### config.mk
export PLATFORM = ihp-sg13g2
export DESIGN_NAME = balance_ledger_flat
export DESIGN_NICKNAME = d
export VERILOG_FILES = /design/src/rtl/balance_ledger_pkg.sv /design/src/rtl/balance_ledger_if.sv /design/src/rtl/balance_ledger_alu.sv /design/src/rtl/balance_ledger.sv /design/src/flat_wrapper.sv
export SDC_FILE = /design/constraint.sdc
export NUM_CORES = 1
export LEC_CHECK = 0
export BUFFER_PORTS_ARGS = -buffer_cell sg13g2_buf_2
export CAP_MARGIN = 20
export CORE_MARGIN = 18
export CORE_UTILIZATION = 50
export CTS_CLUSTER_SIZE = 6
export DETAILED_ROUTE_END_ITERATION = 8
export PLACE_DENSITY = 0.69
export SKIP_CTS_REPAIR_TIMING = 1
export SYNTH_ARGS = -nofsm -noshare
export SYNTH_HDL_FRONTEND = slang
export SYNTH_SLANG_ARGS = --single-unit
### constraint.sdc
create_clock -name clk -period 2.48 [get_ports clk]
set_input_delay 0.124 -clock clk [delete_from_list [all_inputs] [get_ports clk]]
set_output_delay 0.124 -clock clk [all_outputs]
set_load 0.1 [all_outputs]
### src/rtl/balance_ledger_pkg.sv
// ledger_pkg: shared state/op encodings and BCD helpers for the balance ledger
package ledger_pkg;
    typedef enum logic [1:0] {IDLE, ENTRY, CALC, WB} state_t;
    typedef enum logic {OP_CHG, OP_TOP} op_t;
    localparam logic [11:0] BCD_MAX = 12'h999;
    function automatic logic bcd_ok(input logic [11:0] v);
        return v[3:0] <= 4'd9 && v[7:4] <= 4'd9 && v[11:8] <= 4'd9;
    endfunction
endpackage

### src/rtl/balance_ledger_if.sv
// balance_ledger_if: charge request/ack/done handshake between billing and the ledger
interface balance_ledger_if;
    logic        chg_req;
    logic [11:0] chg_amt;
    logic        chg_ack;
    logic        chg_err;
    logic        chg_done;
    modport master (output chg_req, chg_amt, input chg_ack, chg_err, chg_done);
    modport slave (input chg_req, chg_amt, output chg_ack, chg_err, chg_done);
endinterface

### src/rtl/balance_ledger_alu.sv
// bcd_digit_alu: one-digit BCD add/sub with carry/borrow in and out
module bcd_digit_alu (
    input  logic [3:0] a,
    input  logic [3:0] b,
    input  logic       ci,
    input  logic       sub,
    output logic [3:0] d,
    output logic       co
);
    logic [4:0] s;
    always_comb begin
        s = sub ? {1'b0, a} - {1'b0, b} - {4'b0, ci} : {1'b0, a} + {1'b0, b} + {4'b0, ci};
        co = sub ? s[4] : s > 5'd9;
        d = co ? (sub ? s[3:0] - 4'd6 : s[3:0] + 4'd6) : s[3:0];
    end
endmodule

### src/rtl/balance_ledger.sv
// balance_ledger: sign/BCD-magnitude balance with charge handshake and button top-up entry
module balance_ledger import ledger_pkg::*; #(
    parameter int          CLK_HZ    = 100_000_000,
    parameter int          TIMEOUT_S = 8,
    parameter logic [11:0] INIT_BAL  = 12'h196
) (
    input  logic                   clk,
    input  logic                   rst,
    input  logic                   on,
    input  logic                   sel_p,
    input  logic                   inc_p,
    input  logic                   ok_p,
    balance_ledger_if.slave        chg,
    output logic [11:0]            bal,
    output logic                   bal_neg,
    output logic [11:0]            entry,
    output logic [1:0]             entry_pos,
    output logic                   busy
);
    localparam int TW = CLK_HZ > 1 ? $clog2(CLK_HZ) : 1;
    localparam int SW = $clog2(TIMEOUT_S + 1);
    state_t          state;
    op_t             op;
    logic [11:0]     opr, x, y, res, a_in, fin;
    logic [1:0]      dig;
    logic [3:0]      d, cur;
    logic [TW-1:0]   tick;
    logic [SW-1:0]   secs;
    logic            c, sub, sgn, ack_q, err_q, done_q, add_in, a_big, swap, co, launch, pulse;
    bcd_digit_alu u_alu (.a(x[3:0]), .b(y[3:0]), .ci(c), .sub(sub), .d(d), .co(co));
    // Operand order and result sign are decided once, from bal as it stands at CALC entry
    always_comb begin
        a_in = state == ENTRY ? entry : opr;
        add_in = (state != ENTRY) == bal_neg;
        a_big = state == ENTRY ? a_in >= bal : a_in > bal;
        swap = !add_in && a_big;
        fin = !sub && co ? BCD_MAX : {d, res[11:4]};
        cur = entry[{entry_pos, 2'b00} +: 4];
        pulse = sel_p | inc_p | ok_p;
        launch = (state == IDLE && ack_q && !err_q) || (state == ENTRY && ok_p);
    end
    assign chg.chg_ack = ack_q & on;
    assign chg.chg_err = err_q & on;
    assign chg.chg_done = done_q & on;
    always_ff @(posedge clk) begin
        if (rst) begin
            state <= IDLE;
            op <= OP_CHG;
            bal <= INIT_BAL;
            bal_neg <= 1'b0;
            entry <= 12'h0;
            entry_pos <= 2'd0;
            busy <= 1'b0;
            ack_q <= 1'b0;
            err_q <= 1'b0;
            done_q <= 1'b0;
            opr <= 12'h0;
            x <= 12'h0;
            y <= 12'h0;
            res <= 12'h0;
            dig <= 2'd0;
            c <= 1'b0;
            sub <= 1'b0;
            sgn <= 1'b0;
            tick <= '0;
            secs <= '0;
        end else if (on) begin
            ack_q <= 1'b0;
            err_q <= 1'b0;
            done_q <= 1'b0;
            case (state)
                IDLE: begin
                    if (chg.chg_req && !ack_q) begin
                        ack_q <= 1'b1;
                        err_q <= !bcd_ok(chg.chg_amt);
                        opr <= chg.chg_amt;
                    end else if (ok_p) begin
                        state <= ENTRY;
                        entry <= 12'h0;
                        entry_pos <= 2'd0;
                        tick <= '0;
                        secs <= '0;
                    end
                end
                ENTRY: begin
                    if (pulse) begin
                        tick <= '0;
                        secs <= '0;
                        if (sel_p) entry_pos <= entry_pos == 2'd2 ? 2'd0 : entry_pos + 2'd1;
                        if (inc_p) entry[{entry_pos, 2'b00} +: 4] <= cur == 4'd9 ? 4'd0 : cur + 4'd1;
                    end else if (tick == TW'(CLK_HZ - 1)) begin
                        tick <= '0;
                        secs <= secs + SW'(1);
                        if (secs == SW'(TIMEOUT_S - 1)) begin
                            state <= IDLE;
                            entry <= 12'h0;
                            entry_pos <= 2'd0;
                            secs <= '0;
                        end
                    end else begin
                        tick <= tick + TW'(1);
                    end
                end
                CALC: begin
                    x <= {4'h0, x[11:4]};
                    y <= {4'h0, y[11:4]};
                    res <= {d, res[11:4]};
                    c <= co;
                    dig <= dig + 2'd1;
                    if (dig == 2'd2) begin
                        state <= WB;
                        bal <= fin;
                        bal_neg <= sgn && fin != 12'h0;
                        done_q <= op == OP_CHG;
                        entry <= 12'h0;
                        entry_pos <= 2'd0;
                    end
                end
                default: begin
                    state <= IDLE;
                    busy <= 1'b0;
                end
            endcase
            if (launch) begin
                state <= CALC;
                busy <= 1'b1;
                op <= state == ENTRY ? OP_TOP : OP_CHG;
                x <= swap ? a_in : bal;
                y <= swap ? bal : a_in;
                sub <= !add_in;
                sgn <= add_in ? bal_neg : (state == ENTRY ? !a_big : a_big);
                c <= 1'b0;
                dig <= 2'd0;
            end
        end
    end
endmodule
### src/flat_wrapper.sv
// flat-port wrapper written by rule: the top's interface ports become plain ports
module balance_ledger_flat import ledger_pkg::*;
#(
    parameter int          CLK_HZ    = 100_000_000,
    parameter int          TIMEOUT_S = 8,
    parameter logic [11:0] INIT_BAL  = 12'h196
)
  (clk, rst, on, sel_p, inc_p, ok_p, bal, bal_neg, entry, entry_pos, busy, chg_chg_req, chg_chg_amt, chg_chg_ack, chg_chg_err, chg_chg_done);
  balance_ledger_if chg_i ();
  input  logic clk;
  input  logic rst;
  input  logic on;
  input  logic sel_p;
  input  logic inc_p;
  input  logic ok_p;
  output logic [11:0] bal;
  output logic bal_neg;
  output logic [11:0] entry;
  output logic [1:0] entry_pos;
  output logic busy;
  input wire logic [$bits(chg_i.chg_req)-1:0] chg_chg_req;
  input wire logic [$bits(chg_i.chg_amt)-1:0] chg_chg_amt;
  output wire logic [$bits(chg_i.chg_ack)-1:0] chg_chg_ack;
  output wire logic [$bits(chg_i.chg_err)-1:0] chg_chg_err;
  output wire logic [$bits(chg_i.chg_done)-1:0] chg_chg_done;
  assign chg_i.chg_req = chg_chg_req;
  assign chg_i.chg_amt = chg_chg_amt;
  assign chg_chg_ack = chg_i.chg_ack;
  assign chg_chg_err = chg_i.chg_err;
  assign chg_chg_done = chg_i.chg_done;
  balance_ledger #(.CLK_HZ(CLK_HZ), .TIMEOUT_S(TIMEOUT_S), .INIT_BAL(INIT_BAL)) u_core (.clk(clk), .rst(rst), .on(on), .sel_p(sel_p), .inc_p(inc_p), .ok_p(ok_p), .chg(chg_i), .bal(bal), .bal_neg(bal_neg), .entry(entry), .entry_pos(entry_pos), .busy(busy));
endmodule
### Word-level counts from Yosys, hierarchy flattened

Index checks and enable logic that the tools add are counted.

| storage, ports and cells | value |
|---|---|
| bits in registers | 118 |
| bits of input ports | 19 |
| output and inout port bits | 31 |
| word-level logic and storage cells | 167 |

| operators by class | value |
|---|---|
| add/sub/neg operators | 12 |
| magnitude comparators | 6 |
| equality and inequality tests | 23 |
| shifts and indexed selects | 3 |
| muxes and demuxes | 64 |
| bitwise logic cells | 6 |
| reductions and logical operators | 33 |

Operator list:

| operator | count |
|---|---|
| two-way mux 12 bit | 15 |
| two-way mux 27 bit | 4 |
| one-hot mux 27 bit (2 select lines) | 1 |
| one-hot mux 12 bit (3 select lines) | 1 |
| two-way mux 4 bit | 8 |
| two-way mux 2 bit | 15 |
| adder 27 x 1 -> 27 bit (second input constant) | 1 |
| equality test 27 bit (second input constant) | 1 |
| AND reduction 8 bit | 2 |
| two-way mux 1 bit | 15 |
| inequality test 3 x 1 -> 1 bit (second input constant) | 5 |
| bitwise mux 12 bit | 1 |
| >= comparator 12 bit | 1 |
| greater-than comparator 12 bit | 1 |
| <= comparator 4 bit (second input constant) | 3 |
| one-hot mux 2 bit (3 select lines) | 2 |
| nonzero test 12 bit | 1 |
| variable shift 4 x 6 -> 12 bit (first input constant) | 1 |
| variable part select 12 x 5 -> 4 bit | 1 |
| variable part select 4 x 6 -> 12 bit | 1 |
| logical AND 1 bit | 9 |
| inequality test 3 x 2 -> 1 bit (second input constant) | 3 |
| adder 4 x 1 -> 4 bit (second input constant) | 2 |
| one-hot mux 4 bit (2 select lines) | 1 |
| 32 further kinds | 52 |

### Logic depth before layout (Yosys ltp)

Gate-level depths: netlist (run 1).

| logic depth | value |
|---|---|
| depth in word-level cells | 9 |
| depth in mapped cells | 13 |
| gate-level depth less buffers | 9 |

### Cells and area by module

A second synthesis (run 1) with hierarchy kept.

| unflattened totals | value |
|---|---|
| cell total of the unflattened synthesis | 913 |
| area, all modules | 13249.8 µm² |

Modules (own cells, without submodules):

| module | instances | cells each | area an instance (µm²) | seq. area each (µm²) |
|---|---|---|---|---|
| balance_ledger | 1 | 813 | 12235.6 | 5584.7 |
| bcd_digit_alu | 1 | 100 | 1014.2 | 0.0 |

### Least setup slack after synthesis (run 1)

Ideal clock, no wire load.

| path | value |
|---|---|
| kind | register to register |
| start point | reg u_core.bal[1] |
| end point | reg u_core.x[8] |
| setup time | 0.119 ns |
| arrival time | 1.861 ns |
| slack | 0.500 ns |
| stages on the path, launching flop included | 12 |
| path buffers | 2 |
| cells stage by stage | dfrbpq_1 inv_1 a221oi_1 mux2_1 a21oi_1 o21ai_1 a21o_1 buf_1 a21oi_2 buf_4 mux2_1 a21o_1 |

| on the way | value |
|---|---|
| word-level cells in the longest chain between the ends | 5 |

RTL lines:

| what | line | RTL |
|---|---|---|
| start: declaration | balance_ledger.sv:14 | `output logic [11:0] bal,` |
| start signal: assignment | balance_ledger.sv:112 | `bal <= fin;` |
| greater-than comparator 12 bit / >= comparator 12 bit (equally long branches) | balance_ledger.sv:35 | `a_big = state == ENTRY ? a_in >= bal : a_in > bal;` |
| two-way mux 1 bit (*) | balance_ledger.sv:35 |  |
| logical AND 1 bit (*) | balance_ledger.sv:36 | `swap = !add_in && a_big;` |
| two-way mux 12 bit (*) | balance_ledger.sv:128 | `x <= swap ? a_in : bal;` |
| two-way mux 12 bit (*) | balance_ledger.sv:124 | `if (launch) begin` |
| end signal: assignment | balance_ledger.sv:105 | `x <= {4'h0, x[11:4]};` |
| end signal: assignment | balance_ledger.sv:128 |  |
| end: declaration | balance_ledger.sv:24 | `logic [11:0] opr, x, y, res, a_in, fin;` |

Every way passes the cells marked *; elsewhere a longest branch is shown, timed or not.
A chain may end at the register's enable or synchronous reset.

### Final worst setup path (run 1)

| path | value |
|---|---|
| start point | reg u_core.state[0] |
| end point | reg u_core.y[5] |

| on the way | value |
|---|---|
| word-level cells in the longest chain between the ends | 7 |

RTL lines:

| what | line | RTL |
|---|---|---|
| start: declaration | balance_ledger.sv:22 | `state_t state;` |
| start signal: assignment | balance_ledger.sv:47 | `state <= IDLE;` |
| start signal: assignment | balance_ledger.sv:78 | `state <= ENTRY;` |
| start signal: assignment | balance_ledger.sv:95 | `state <= IDLE;` |
| equality test 2 x 1 -> 1 bit | balance_ledger.sv:33, balance_ledger.sv:35, balance_ledger.sv:40 |  |
| two-way mux 12 bit | balance_ledger.sv:33 | `a_in = state == ENTRY ? entry : opr;` |
| greater-than comparator 12 bit / >= comparator 12 bit (equally long branches) | balance_ledger.sv:35 |  |
| two-way mux 1 bit | balance_ledger.sv:35 |  |
| logical AND 1 bit | balance_ledger.sv:36 |  |
| two-way mux 12 bit | balance_ledger.sv:129 | `y <= swap ? bal : a_in;` |
| two-way mux 12 bit | balance_ledger.sv:124 |  |
| end signal: assignment | balance_ledger.sv:106 | `y <= {4'h0, y[11:4]};` |
| end signal: assignment | balance_ledger.sv:129 |  |
| end: declaration | balance_ledger.sv:24 |  |

Parallel ways exist; a longest one is shown, timed or not.

==> results of run 1 <==
state kept, by name (all words and copies together), names as in the netlist, 4 cells and up:
signal	cells
u_core.opr	12
u_core.x	12
u_core.secs	4
u_core.tick	27
u_core.entry	12
u_core.res	8
u_core.bal	12
u_core.y	12
per-layer routing:
metal | part of all wire | up-vias
Metal1 | - | 3639
Metal3 | 0.42 | 174
Metal5 | 0.0013 | -
Metal4 | 0.036 | 4
Metal2 | 0.54 | 3220
power by group:
part	total (uW)	switching, uW	internal (uW)
combinational	377	239	138
sequential	2550	21.2	2520
clock	2690	761	1920
cells by family (layout without fill, tap and decap cells):
family | after synthesis | count (layout) | share of synthesized area
AOI/OAI and AO/OA | 225 | 225 | 0.166
muxes | 34 | 34 | 0.0463
DFF | 114 | 114 | 0.413
buffers and inverters | 114 | 216 | 0.0640
xor gates and xnor gates | 42 | 42 | 0.0451
other | 1 | 114 | 0.000537
and+or+nand+nor | 409 | 409 | 0.265
through the flow:
stage          std cells  area, um^2
2_1_floorplan       1052       14300
3_3_place_gp        1079       14500
3_5_place_dp        1079       14500
4_1_cts             1142       16100
5_1_grt             1154       16300
6_report            1154       16300
layout make-up:
| cell class | count | area share |
|---|---|---|
| clock buffers | 49 | 0.0923 |
| clock inverters | 14 | 0.00467 |
| inverters | 37 | 0.0124 |
| multi-input cells | 710 | 0.433 |
| flip-flops and latches | 114 | 0.343 |
| tie cells | 114 | 0.0508 |
| repair buffers | 116 | 0.0639 |
worst max-delay path, stage by stage (launching register included):
cell and delay [ns]:
dfrbpq_1 0.21, nor2b_2 0.15, buf_2 0.16, buf_1 0.16, mux2_2 0.24, xor2_1 0.11, nor4_1 0.26, and2_1 0.15
a221oi_1 0.11, nand2_2 0.13, buf_1 0.18, mux2_1 0.19, a21o_1 0.12
layout by cell type (no fill, tap or decap), types with 27 or more instances in the layout:
cell and count:
a21oi_1 91, a22oi_1 27, and2_1 35, buf_1 54
buf_2 50, buf_8 33, dfrbpq_1 114, inv_1 51
mux2_1 29, nand2_1 102, nand3_1 37, nor2_1 99
nor3_1 29, o21ai_1 71, tiehi 114
worst min-delay path by stage:
stage | start | to | slack, ns | depth (start not counted)
2_1_floorplan | chg_chg_amt[0] | u_core.opr[0]$_SDFFE_PP0P_ | 0.23 | 2
3_3_place_gp | u_core.secs[3]$_SDFFE_PP0P_ | u_core.secs[3]$_SDFFE_PP0P_ | 0.27 | 2
3_5_place_dp | u_core.secs[3]$_SDFFE_PP0P_ | u_core.secs[3]$_SDFFE_PP0P_ | 0.27 | 2
4_1_cts | chg_chg_amt[8] | u_core.opr[8]$_SDFFE_PP0P_ | -0.08 | 3
5_1_grt | rst | u_core.res[11]$_SDFFE_PP0P_ | 0.08 | 3
6_report | sel_p | u_core.entry_pos[1]$_SDFFE_PP0P_ | 0.08 | 4
==> metrics.cfg, run 1 <==
[power_and_ir_drop]
finalPower_uw = 5610
leakage_uw = 0.733
ir_drop_uv = 6770
power_density_nw_per_um2 = 344

[global_route]
grtUsageTotal = 0.0956
grt_util_metal2 = 0.247
grt-busiest-layer = Metal2
use_metal4 = 0
grt_first_pass_wirelength_mm = 44.9
grt_overflow_total = 0
use_metal3 = 0.146
grt_max_degree = 17
antenna_found_initial = 0
grt_pass1_vias = 6983

[timing]
worst_slew_pin_slew_ns = 0.320
maxSlewHeadroom = 0.872
fin_crit_ns = 2.30
hold_ws_ns = 0.0838
setup_viol = 0
fin_ws_ns = 0.185
fin_skew_ns = 0.00837
post-route-period-util = 0.925
drv_fanout = 1
fin_setup_tns_ns = 0
fmax_mhz = 436
grt_setup_unrepaired = false
slew_viol_final = 0
final-hold-violation-count = 0

[run_status]
status = finished with violations
violations = fanout limit

[finish]
fin_nets = 1161
antenna-diode-count = 0
multi_input_comb_area_um2 = 7070
syn2layout_area_growth_pct = 20.5
n_fill_cell = 1458
drive_gt1_frac = 0.0953
seqCellArea_um2 = 5580
final_util = 0.611

[place]
portBuffers = 49
place_hpwl_mm = 21.8
gp_congestion = 0.496
place_worst_setup_slack_ns = 0.216

[floorplan]
die_h_um = 200
rows = 43
dieArea_um2 = 40200
core_area_um2 = 26700
n_tap_cell = 0
die_w_um = 200
start_util = 0.507
ios = 50

[clock_network]
clk_pin_slew_worst_paths_ns = 0.03
cts-root-buf = buf_8
clock_latency_ns = 0.37
clock-sinks = 114
tritoncts = done
cts_buffers = 49
h-tree-depth = 5
cts_max_path_buffers = 3

[routing]
drt_iter0_markers = 490
wl_per_cell_um = 24.6
routed-wl-metal3_mm = 12.1
avgViaCountPerCell = 6.10
finalWirelength_mm = 28.4
route.detailed.drc = 0
wl_metal2_mm = 15.3
ant_nets = 0
dr.pass1.iters = 5
metal4_length_mm = 1.03
vias = 7037

[yosys]
synth_cells = 939
netlist_area_um2 = 13500
yosys-top-cells-count = 114 x dfrbpq_1, 102 x nand2_1, 99 x nor2_1, 91 x a21oi_1, 71 x o21ai_1
yosysWarnings = 1
ys_seq_area_frac = 0.413
synth.largest_area_cell = dfrbpq_1
ys_types = 36
ys.flop_type = dfrbpq_1
synth_top_area_share = 0.413
ys_seq_elements = 114
ys_top_cells_by_area = dfrbpq_1 41%, a21oi_1 6.1%, nand2_1 5.5%, nor2_1 5.3%, o21ai_1 4.8%
avgSynthCellArea_um2 = 14.4
synth.most_common_cell = dfrbpq_1

[worst_setup_path]
r2r-start = u_core.state[0]$_SDFFE_PP0P_
required_ns = 2.73
start_kind = register
startpoint = u_core.state[0]$_SDFFE_PP0P_
crit_end = u_core.y[5]$_SDFFE_PP0P_
critPathKind = register to register
endpoint_kind = register
cp_max_fo = 8
rrSetupSlack_ns = 0.18
r2r_cells = 12
timing.rr.end = u_core.y[5]$_SDFFE_PP0P_
worst_ep_arrival_time_ns = 2.54

[min_path]
hold_path_class = input pin to register

[job]
maxCapViolations = 0

Note: power is estimated with default switching activity, not from simulation.
==> inputs of run 2 (changes only) <==
SLEW_MARGIN = 20   (was unset)
SYNTH_HIERARCHICAL = 1   (was unset)
==> run 2 against run 1 <==
The flow still finishes with violations (fanout limit). Fmax shrank 0.56%. Register-to-register slack is essentially flat. Worst hold slack lost 0.023 ns. Total power grew 0.18%. Area after synthesis shrank 2.0%. Clock skew shrank 0.0019 ns. Via count shrank 0.87%. Flip-flop and latch count is the same. Die area shrank 1.7%.
==> metrics.cfg, run 2 <==
[min_path]
hold_depth = 4  ; unchanged
worstHoldStart = sel_p  ; unchanged
hold_path_class = input pin to register  ; unchanged
worstHoldEndpoint = u_core/entry_pos[1]$_SDFFE_PP0P_  ; was u_core.entry_pos[1]$_SDFFE_PP0P_

[clock_network]
cts-root-buf = buf_8  ; unchanged
clock-sinks = 114  ; unchanged
cts_buffers = 49  ; unchanged
tritoncts = done  ; unchanged
clock_latency_ns = 0.37  ; about the same
cts_max_path_buffers = 3  ; unchanged
h-tree-depth = 5  ; unchanged
clk_pin_slew_worst_paths_ns = 0.03  ; about the same

[run_status]
violations = fanout limit  ; unchanged
status = finished with violations  ; unchanged

[timing]
fin_setup_tns_ns = 0  ; unchanged
fin_skew_ns = 0.00645  ; was 0.00837 ns
final-hold-violation-count = 0  ; unchanged
drv_fanout = 1  ; unchanged
fin_crit_ns = 2.31  ; was 2.30 ns
worst_slew_pin_slew_ns = 0.424  ; was 0.320 ns
grt_setup_unrepaired = false  ; unchanged
fmax_mhz = 433  ; was 436 MHz
maxSlewHeadroom = 0.831  ; was 0.872
post-route-period-util = 0.931  ; was 0.925
setup_viol = 0  ; unchanged
slew_viol_final = 0  ; unchanged
hold_ws_ns = 0.0610  ; was 0.0838 ns

[finish]
drive_gt1_frac = 0.0960  ; was 0.0953
fin_nets = 1163  ; was 1161
final_util = 0.628  ; was 0.611
antenna-diode-count = 0  ; unchanged
n_fill_cell = 1373  ; was 1458
finalNonFillerCells = 1156  ; was 1154
largest_register_ffs = 27  ; unchanged
layout_common_cells = 120 x nand2_1, 114 x dfrbpq_1, 114 x tiehi  ; was 114 x dfrbpq_1, 114 x tiehi, 102 x nand2_1
regMostFlops = u_core/tick  ; was u_core.tick
fin_area_um2 = 16200  ; was 16300 um^2
syn2layout_area_growth_pct = 22.0  ; was 20.5%
mostFrequentLayoutCell = nand2_1

[floorplan]
dieArea_um2 = 39500  ; was 40200 um^2
core_area_um2 = 25800  ; was 26700 um^2
ios = 50  ; unchanged
start_util = 0.514  ; was 0.507
rows = 42  ; was 43
die_w_um = 199  ; was 200 um
n_tap_cell = 0  ; unchanged
die_h_um = 199  ; was 200 um

[worst_setup_path]
r2r_cells = 11  ; was 12
path_delay_family = simple AND/OR/NAND/NOR gates  ; unchanged
timing.rr.end = u_core/y[5]$_SDFFE_PP0P_  ; was u_core.y[5]$_SDFFE_PP0P_
crit_buf_inv = 3  ; unchanged
required_ns = 2.70  ; was 2.73 ns
start_kind = register  ; unchanged
worst_ep_arrival_time_ns = 2.53  ; was 2.54 ns
rrSetupSlack_ns = 0.17  ; was 0.18 ns
slowest_stage = nor4_2  ; was nor4_1
max_stage_delay_ns = 0.27  ; was 0.26 ns
critPathKind = register to register  ; unchanged
worstPathCellList = nor2b_2 > buf_2 > buf_1 > mux2_1 > a221oi_1 > nor2_1 > nor4_2 > nor2_2 > buf_1 > mux2_1 > a221oi_1  ; was nor2b_2 > buf_2 > buf_1 > mux2_2 > xor2_1 > nor4_1 > and2_1 > a221oi_1 > nand2_2 > buf_1 > mux2_1 > a21o_1
endpoint_kind = register  ; unchanged
r2r-start = u_core/state[0]$_SDFFE_PP0P_  ; was u_core.state[0]$_SDFFE_PP0P_
cp_max_fo = 8  ; unchanged

[routing]
ant_nets = 0  ; unchanged
vias = 6976  ; was 7037
route.detailed.drc = 0  ; unchanged
finalWirelength_mm = 27.8  ; was 28.4 mm
drt_iter0_markers = 441  ; was 490
wl_per_cell_um = 24.1  ; was 24.6 um
avgViaCountPerCell = 6.03  ; was 6.10
dr.pass1.iters = 4  ; was 5

[yosys]
netlist_area_um2 = 13300  ; was 13500 um^2
ys_top_cells_by_area = dfrbpq_1 42%, nand2_1 6.6%, a21oi_1 5.8%, o21ai_1 5.3%, mux2_1 5.2%  ; was dfrbpq_1 41%, a21oi_1 6.1%, nand2_1 5.5%, nor2_1 5.3%, o21ai_1 4.8%
yosys-top-cells-count = 120 x nand2_1, 114 x dfrbpq_1, 85 x a21oi_1, 85 x nor2_1, 78 x o21ai_1  ; was 114 x dfrbpq_1, 102 x nand2_1, 99 x nor2_1, 91 x a21oi_1, 71 x o21ai_1
yosysWarnings = 5  ; was 1
ys_seq_elements = 114  ; unchanged
ys_types = 38  ; was 36
synth_cells = 913  ; was 939
synth_top_area_share = 0.421  ; was 0.413
ys_seq_area_frac = 0.421  ; was 0.413
synth.most_common_cell = nand2_1  ; was dfrbpq_1
synth.largest_area_cell = dfrbpq_1  ; unchanged
ys.flop_type = dfrbpq_1  ; unchanged
avgSynthCellArea_um2 = 14.5  ; was 14.4 um^2

[power_and_ir_drop]
power_density_nw_per_um2 = 348  ; was 344 nW/um^2
ir_drop_uv = 6960  ; was 6770 uV
leakage_uw = 0.686  ; was 0.733 uW

[place]
dp.cells = 1080  ; was 1079
dpl_cell_area_um2 = 14400  ; was 14500 um^2
gp_congestion = 0.478  ; was 0.496
place_hpwl_mm = 21.0  ; was 21.8 mm
portBuffers = 49  ; unchanged

[global_route]
grt_max_degree = 17  ; unchanged
grt_pass1_vias = 6863  ; was 6983
grt_first_pass_wirelength_mm = 43.2  ; was 44.9 mm
antenna_found_initial = 0  ; unchanged
grtUsageTotal = 0.0939  ; was 0.0956
grt_overflow_total = 0  ; unchanged

[job]
maxCapViolations = 0  ; unchanged

## run 2: logic make-up (layout without fill, tap and decap cells)
group / Yosys count / count (layout) / share of synthesized area
and+or+nand+nor: 420 / 420 / 0.273
AOI/OAI and AO/OA: 212 / 212 / 0.158
DFF: 114 / 114 / 0.421
buffers and inverters: 97 / 227 / 0.0604
muxes: 38 / 38 / 0.0520
xor gates and xnor gates: 31 / 31 / 0.0340
other: 1 / 114 / 0.000548
## run 2: final cells by class
class / count / area (um^2) / share of cell area
repair buffers: 120 / 1080 / 0.0668
inverters: 44 / 240 / 0.0148
clock inverters: 14 / 76.2 / 0.00471
clock buffers: 49 / 1500 / 0.0930
tie cells: 114 / 827 / 0.0512
flip-flops and latches: 114 / 5580 / 0.345
multi-input cells: 701 / 6860 / 0.424
## run 2: worst reg2reg max path, stage by stage, from the launching register on
cell and delay [ns]:
dfrbpq_1 0.23, nor2b_2 0.23, buf_2 0.18, buf_1 0.12, mux2_1 0.19, a221oi_1 0.16, nor2_1 0.09, nor4_2 0.27
nor2_2 0.18, buf_1 0.20, mux2_1 0.16, a221oi_1 0.15
## run 2: how the worst max path moves through the flow
stage                                      start                  endpoint  slack, ns  cells after the start
CTS                 u_core/state[0]$_SDFFE_PP0P_  u_core/y[5]$_SDFFE_PP0P_       0.15                     11
global route        u_core/state[0]$_SDFFE_PP0P_  u_core/y[4]$_SDFFE_PP0P_      0.002                     11
global placement    u_core/state[0]$_SDFFE_PP0P_  u_core/y[4]$_SDFFE_PP0P_       0.21                     11
finish              u_core/state[0]$_SDFFE_PP0P_  u_core/y[5]$_SDFFE_PP0P_       0.17                     11
floorplan             u_core/bal[6]$_SDFFE_PP0P_  u_core/x[3]$_SDFFE_PP0P_       0.51                     11
detailed placement  u_core/state[0]$_SDFFE_PP0P_  u_core/y[5]$_SDFFE_PP0P_       0.15                     11
## run 2: power by group
part	switching (uW)	internal [uW]	total (uW)
Combinational	236	150	386
Sequential	20.9	2520	2550
Clock	762	1930	2690
## run 2: stage by stage
step | power [uW] | setup WS [ns]
after detailed placement | 2920 | 0.150
after CTS | 5610 | 0.146
after global placement | 2920 | 0.208
final | 5620 | 0.172
after global routing | 5790 | 0.00228
after floorplan | 2860 | 0.508
## run 2: metal layers
metal	vias to the layer above	wire length, um	GRT usage	part of all wire
Metal4	6	893	0.00112	0.032
Metal1	3601	-	-	-
Metal5	-	27	0	0.00097
Metal2	3178	14900	0.236	0.54
Metal3	191	12000	0.148	0.43
==> inputs of run 3 (changes only) <==
==> constraint.sdc (replaced) <==
create_clock -name clk -period 2.48 [get_ports clk]
set_input_delay 0.496 -clock clk [delete_from_list [all_inputs] [get_ports clk]]
set_output_delay 0.496 -clock clk [all_outputs]
set_load 0.1 [all_outputs]
==> run 3 against run 2 <==
The run still ends with fanout limit unresolved. Combinational power is 2% lower. Core utilization down 0.62 points. Worst setup slack got worse by 0.013 ns. Via count decreased by 1.1%. Flip-flop and latch count is the same. Die area unchanged. Largest power group unchanged. Highest routed layer is now Metal4.
==> metrics.cfg, run 3 (synthesized netlist as in run 2, its figures left out) <==
[worst_setup_path]
critPathKind = register to register  ; unchanged
worst_ep_arrival_time_ns = 2.56  ; was 2.53 ns
startpoint = u_core/state[0]$_SDFFE_PP0P_  ; unchanged
required_ns = 2.72  ; was 2.70 ns
cp_max_fo = 8  ; unchanged
endpoint_kind = register  ; unchanged
start_kind = register  ; unchanged
r2r-start = u_core/state[0]$_SDFFE_PP0P_  ; unchanged
rrSetupSlack_ns = 0.16  ; was 0.17 ns

[clock_network]
h-tree-depth = 5  ; unchanged
tritoncts = done  ; unchanged
clk_pin_slew_worst_paths_ns = 0.02  ; was 0.03 ns
cts_buffers = 49  ; unchanged
cts_max_path_buffers = 3  ; unchanged
clock_latency_ns = 0.37  ; about the same
clock-sinks = 114  ; unchanged
cts-root-buf = buf_8  ; unchanged

[job]
maxCapViolations = 0  ; unchanged

[floorplan]
ios = 50  ; unchanged
die_h_um = 199  ; unchanged
dieArea_um2 = 39500  ; unchanged
die_w_um = 199  ; unchanged
n_tap_cell = 0  ; unchanged
core_area_um2 = 25800  ; unchanged
rows = 42  ; unchanged
start_util = 0.514  ; unchanged

[run_status]
status = finished with violations  ; unchanged
violations = fanout limit  ; unchanged

[timing]
fin_crit_ns = 2.32  ; was 2.31 ns
setup_viol = 0  ; unchanged
slew_viol_final = 0  ; unchanged
grt_setup_unrepaired = false  ; unchanged
fin_setup_tns_ns = 0  ; unchanged
maxSlewHeadroom = 0.822  ; was 0.831
post-route-period-util = 0.936  ; was 0.931
hold_ws_ns = 0.290  ; was 0.0610 ns
final-hold-violation-count = 0  ; unchanged
worst_slew_pin_slew_ns = 0.446  ; was 0.424 ns
drv_fanout = 1  ; unchanged
fmax_mhz = 431  ; was 433 MHz
fin_skew_ns = 0.00731  ; was 0.00645 ns

[finish]
mostFrequentLayoutCell = nand2_1  ; unchanged
fin_area_um2 = 16000  ; was 16200 um^2
antenna-diode-count = 0  ; unchanged
drive_gt1_frac = 0.0974  ; was 0.0960
largest_register_ffs = 27  ; unchanged
layout_common_cells = 120 x nand2_1, 114 x dfrbpq_1, 114 x tiehi  ; unchanged
regMostFlops = u_core/tick  ; unchanged
final_util = 0.622  ; was 0.628
syn2layout_area_growth_pct = 20.8  ; was 22.0%
fin_nets = 1157  ; was 1163

[place]
gp_congestion = 0.484  ; was 0.478
portBuffers = 49  ; unchanged
dpl_cell_area_um2 = 14400  ; about the same
place_hpwl_mm = 21.2  ; was 21.0 mm

[min_path]
worstHoldStart = u_core/tick[9]$_SDFFE_PP0P_  ; was sel_p
hold_path_class = register to register  ; was input pin to register

[global_route]
grtUsageTotal = 0.0961  ; was 0.0939
grt_pass1_vias = 6917  ; was 6863
grt_first_pass_wirelength_mm = 44.0  ; was 43.2 mm
grt_overflow_total = 0  ; unchanged
grt_max_degree = 17  ; unchanged
antenna_found_initial = 0  ; unchanged

[power_and_ir_drop]
ir_drop_uv = 5400  ; was 6960 uV
leakage_uw = 0.689  ; was 0.686 uW
power_density_nw_per_um2 = 350  ; was 348 nW/um^2
finalPower_uw = 5600  ; was 5620 uW

[routing]
wl_per_cell_um = 24.0  ; was 24.1 um
avgViaCountPerCell = 6.00  ; was 6.03
ant_nets = 0  ; unchanged
vias = 6896  ; was 6976
drt_iter0_markers = 420  ; was 441
finalWirelength_mm = 27.5  ; was 27.8 mm
route.detailed.drc = 0  ; unchanged
dr.pass1.iters = 4  ; unchanged

## run 3: worst paths after layout
path,to,cells past startpoint
setup / recovery,u_core/y[6]$_SDFFE_PP0P_,11
hold / removal,u_core/tick[9]$_SDFFE_PP0P_,2
setup reg to reg,u_core/y[6]$_SDFFE_PP0P_,11
hold reg to reg,u_core/tick[9]$_SDFFE_PP0P_,2
## run 3: power breakdown
part / internal [uW] / switching (uW)
registers: 2520 / 19.7
clock network: 1930 / 753
logic: 142 / 236
total: 4590 / 1010
## run 3: metal layers
| layer | global-route usage | wire length (um) |
|---|---|---|
| Metal5 | 0 | 0 |
| Metal4 | 0.00416 | 1230 |
| Metal3 | 0.148 | 12000 |
| Metal2 | 0.243 | 14400 |
## run 3: final cells by class
| type | instances | area (um^2) |
|---|---|---|
| fillers | 1397 | 9750 |
| multi-input cells | 701 | 6860 |
| flip-flops and latches | 114 | 5580 |
| clock buffers | 49 | 1500 |
| repair buffers | 114 | 920 |
| tie cells | 114 | 827 |
| inverters | 44 | 240 |
| clock inverters | 14 | 76.2 |
## run 3: metrics by stage
step | setup WS (ns) | std cells
finish | 0.159 | 1150
global route | 0.0175 | 1150
CTS | 0.152 | 1146
detailed placement | 0.159 | 1083
global placement | 0.245 | 1083
floorplan | 0.508 | 1026
## run 3: critical path, cell delays in order (launching register included)
cell and delay (ns):
dfrbpq_1 0.23, nor2b_2 0.23, buf_1 0.12, mux2_1 0.19, a221oi_1 0.23, nand4_1 0.21, or4_1 0.27, a21oi_2 0.12
nor2_2 0.11, buf_1 0.21, o21ai_1 0.18, o21ai_1 0.10
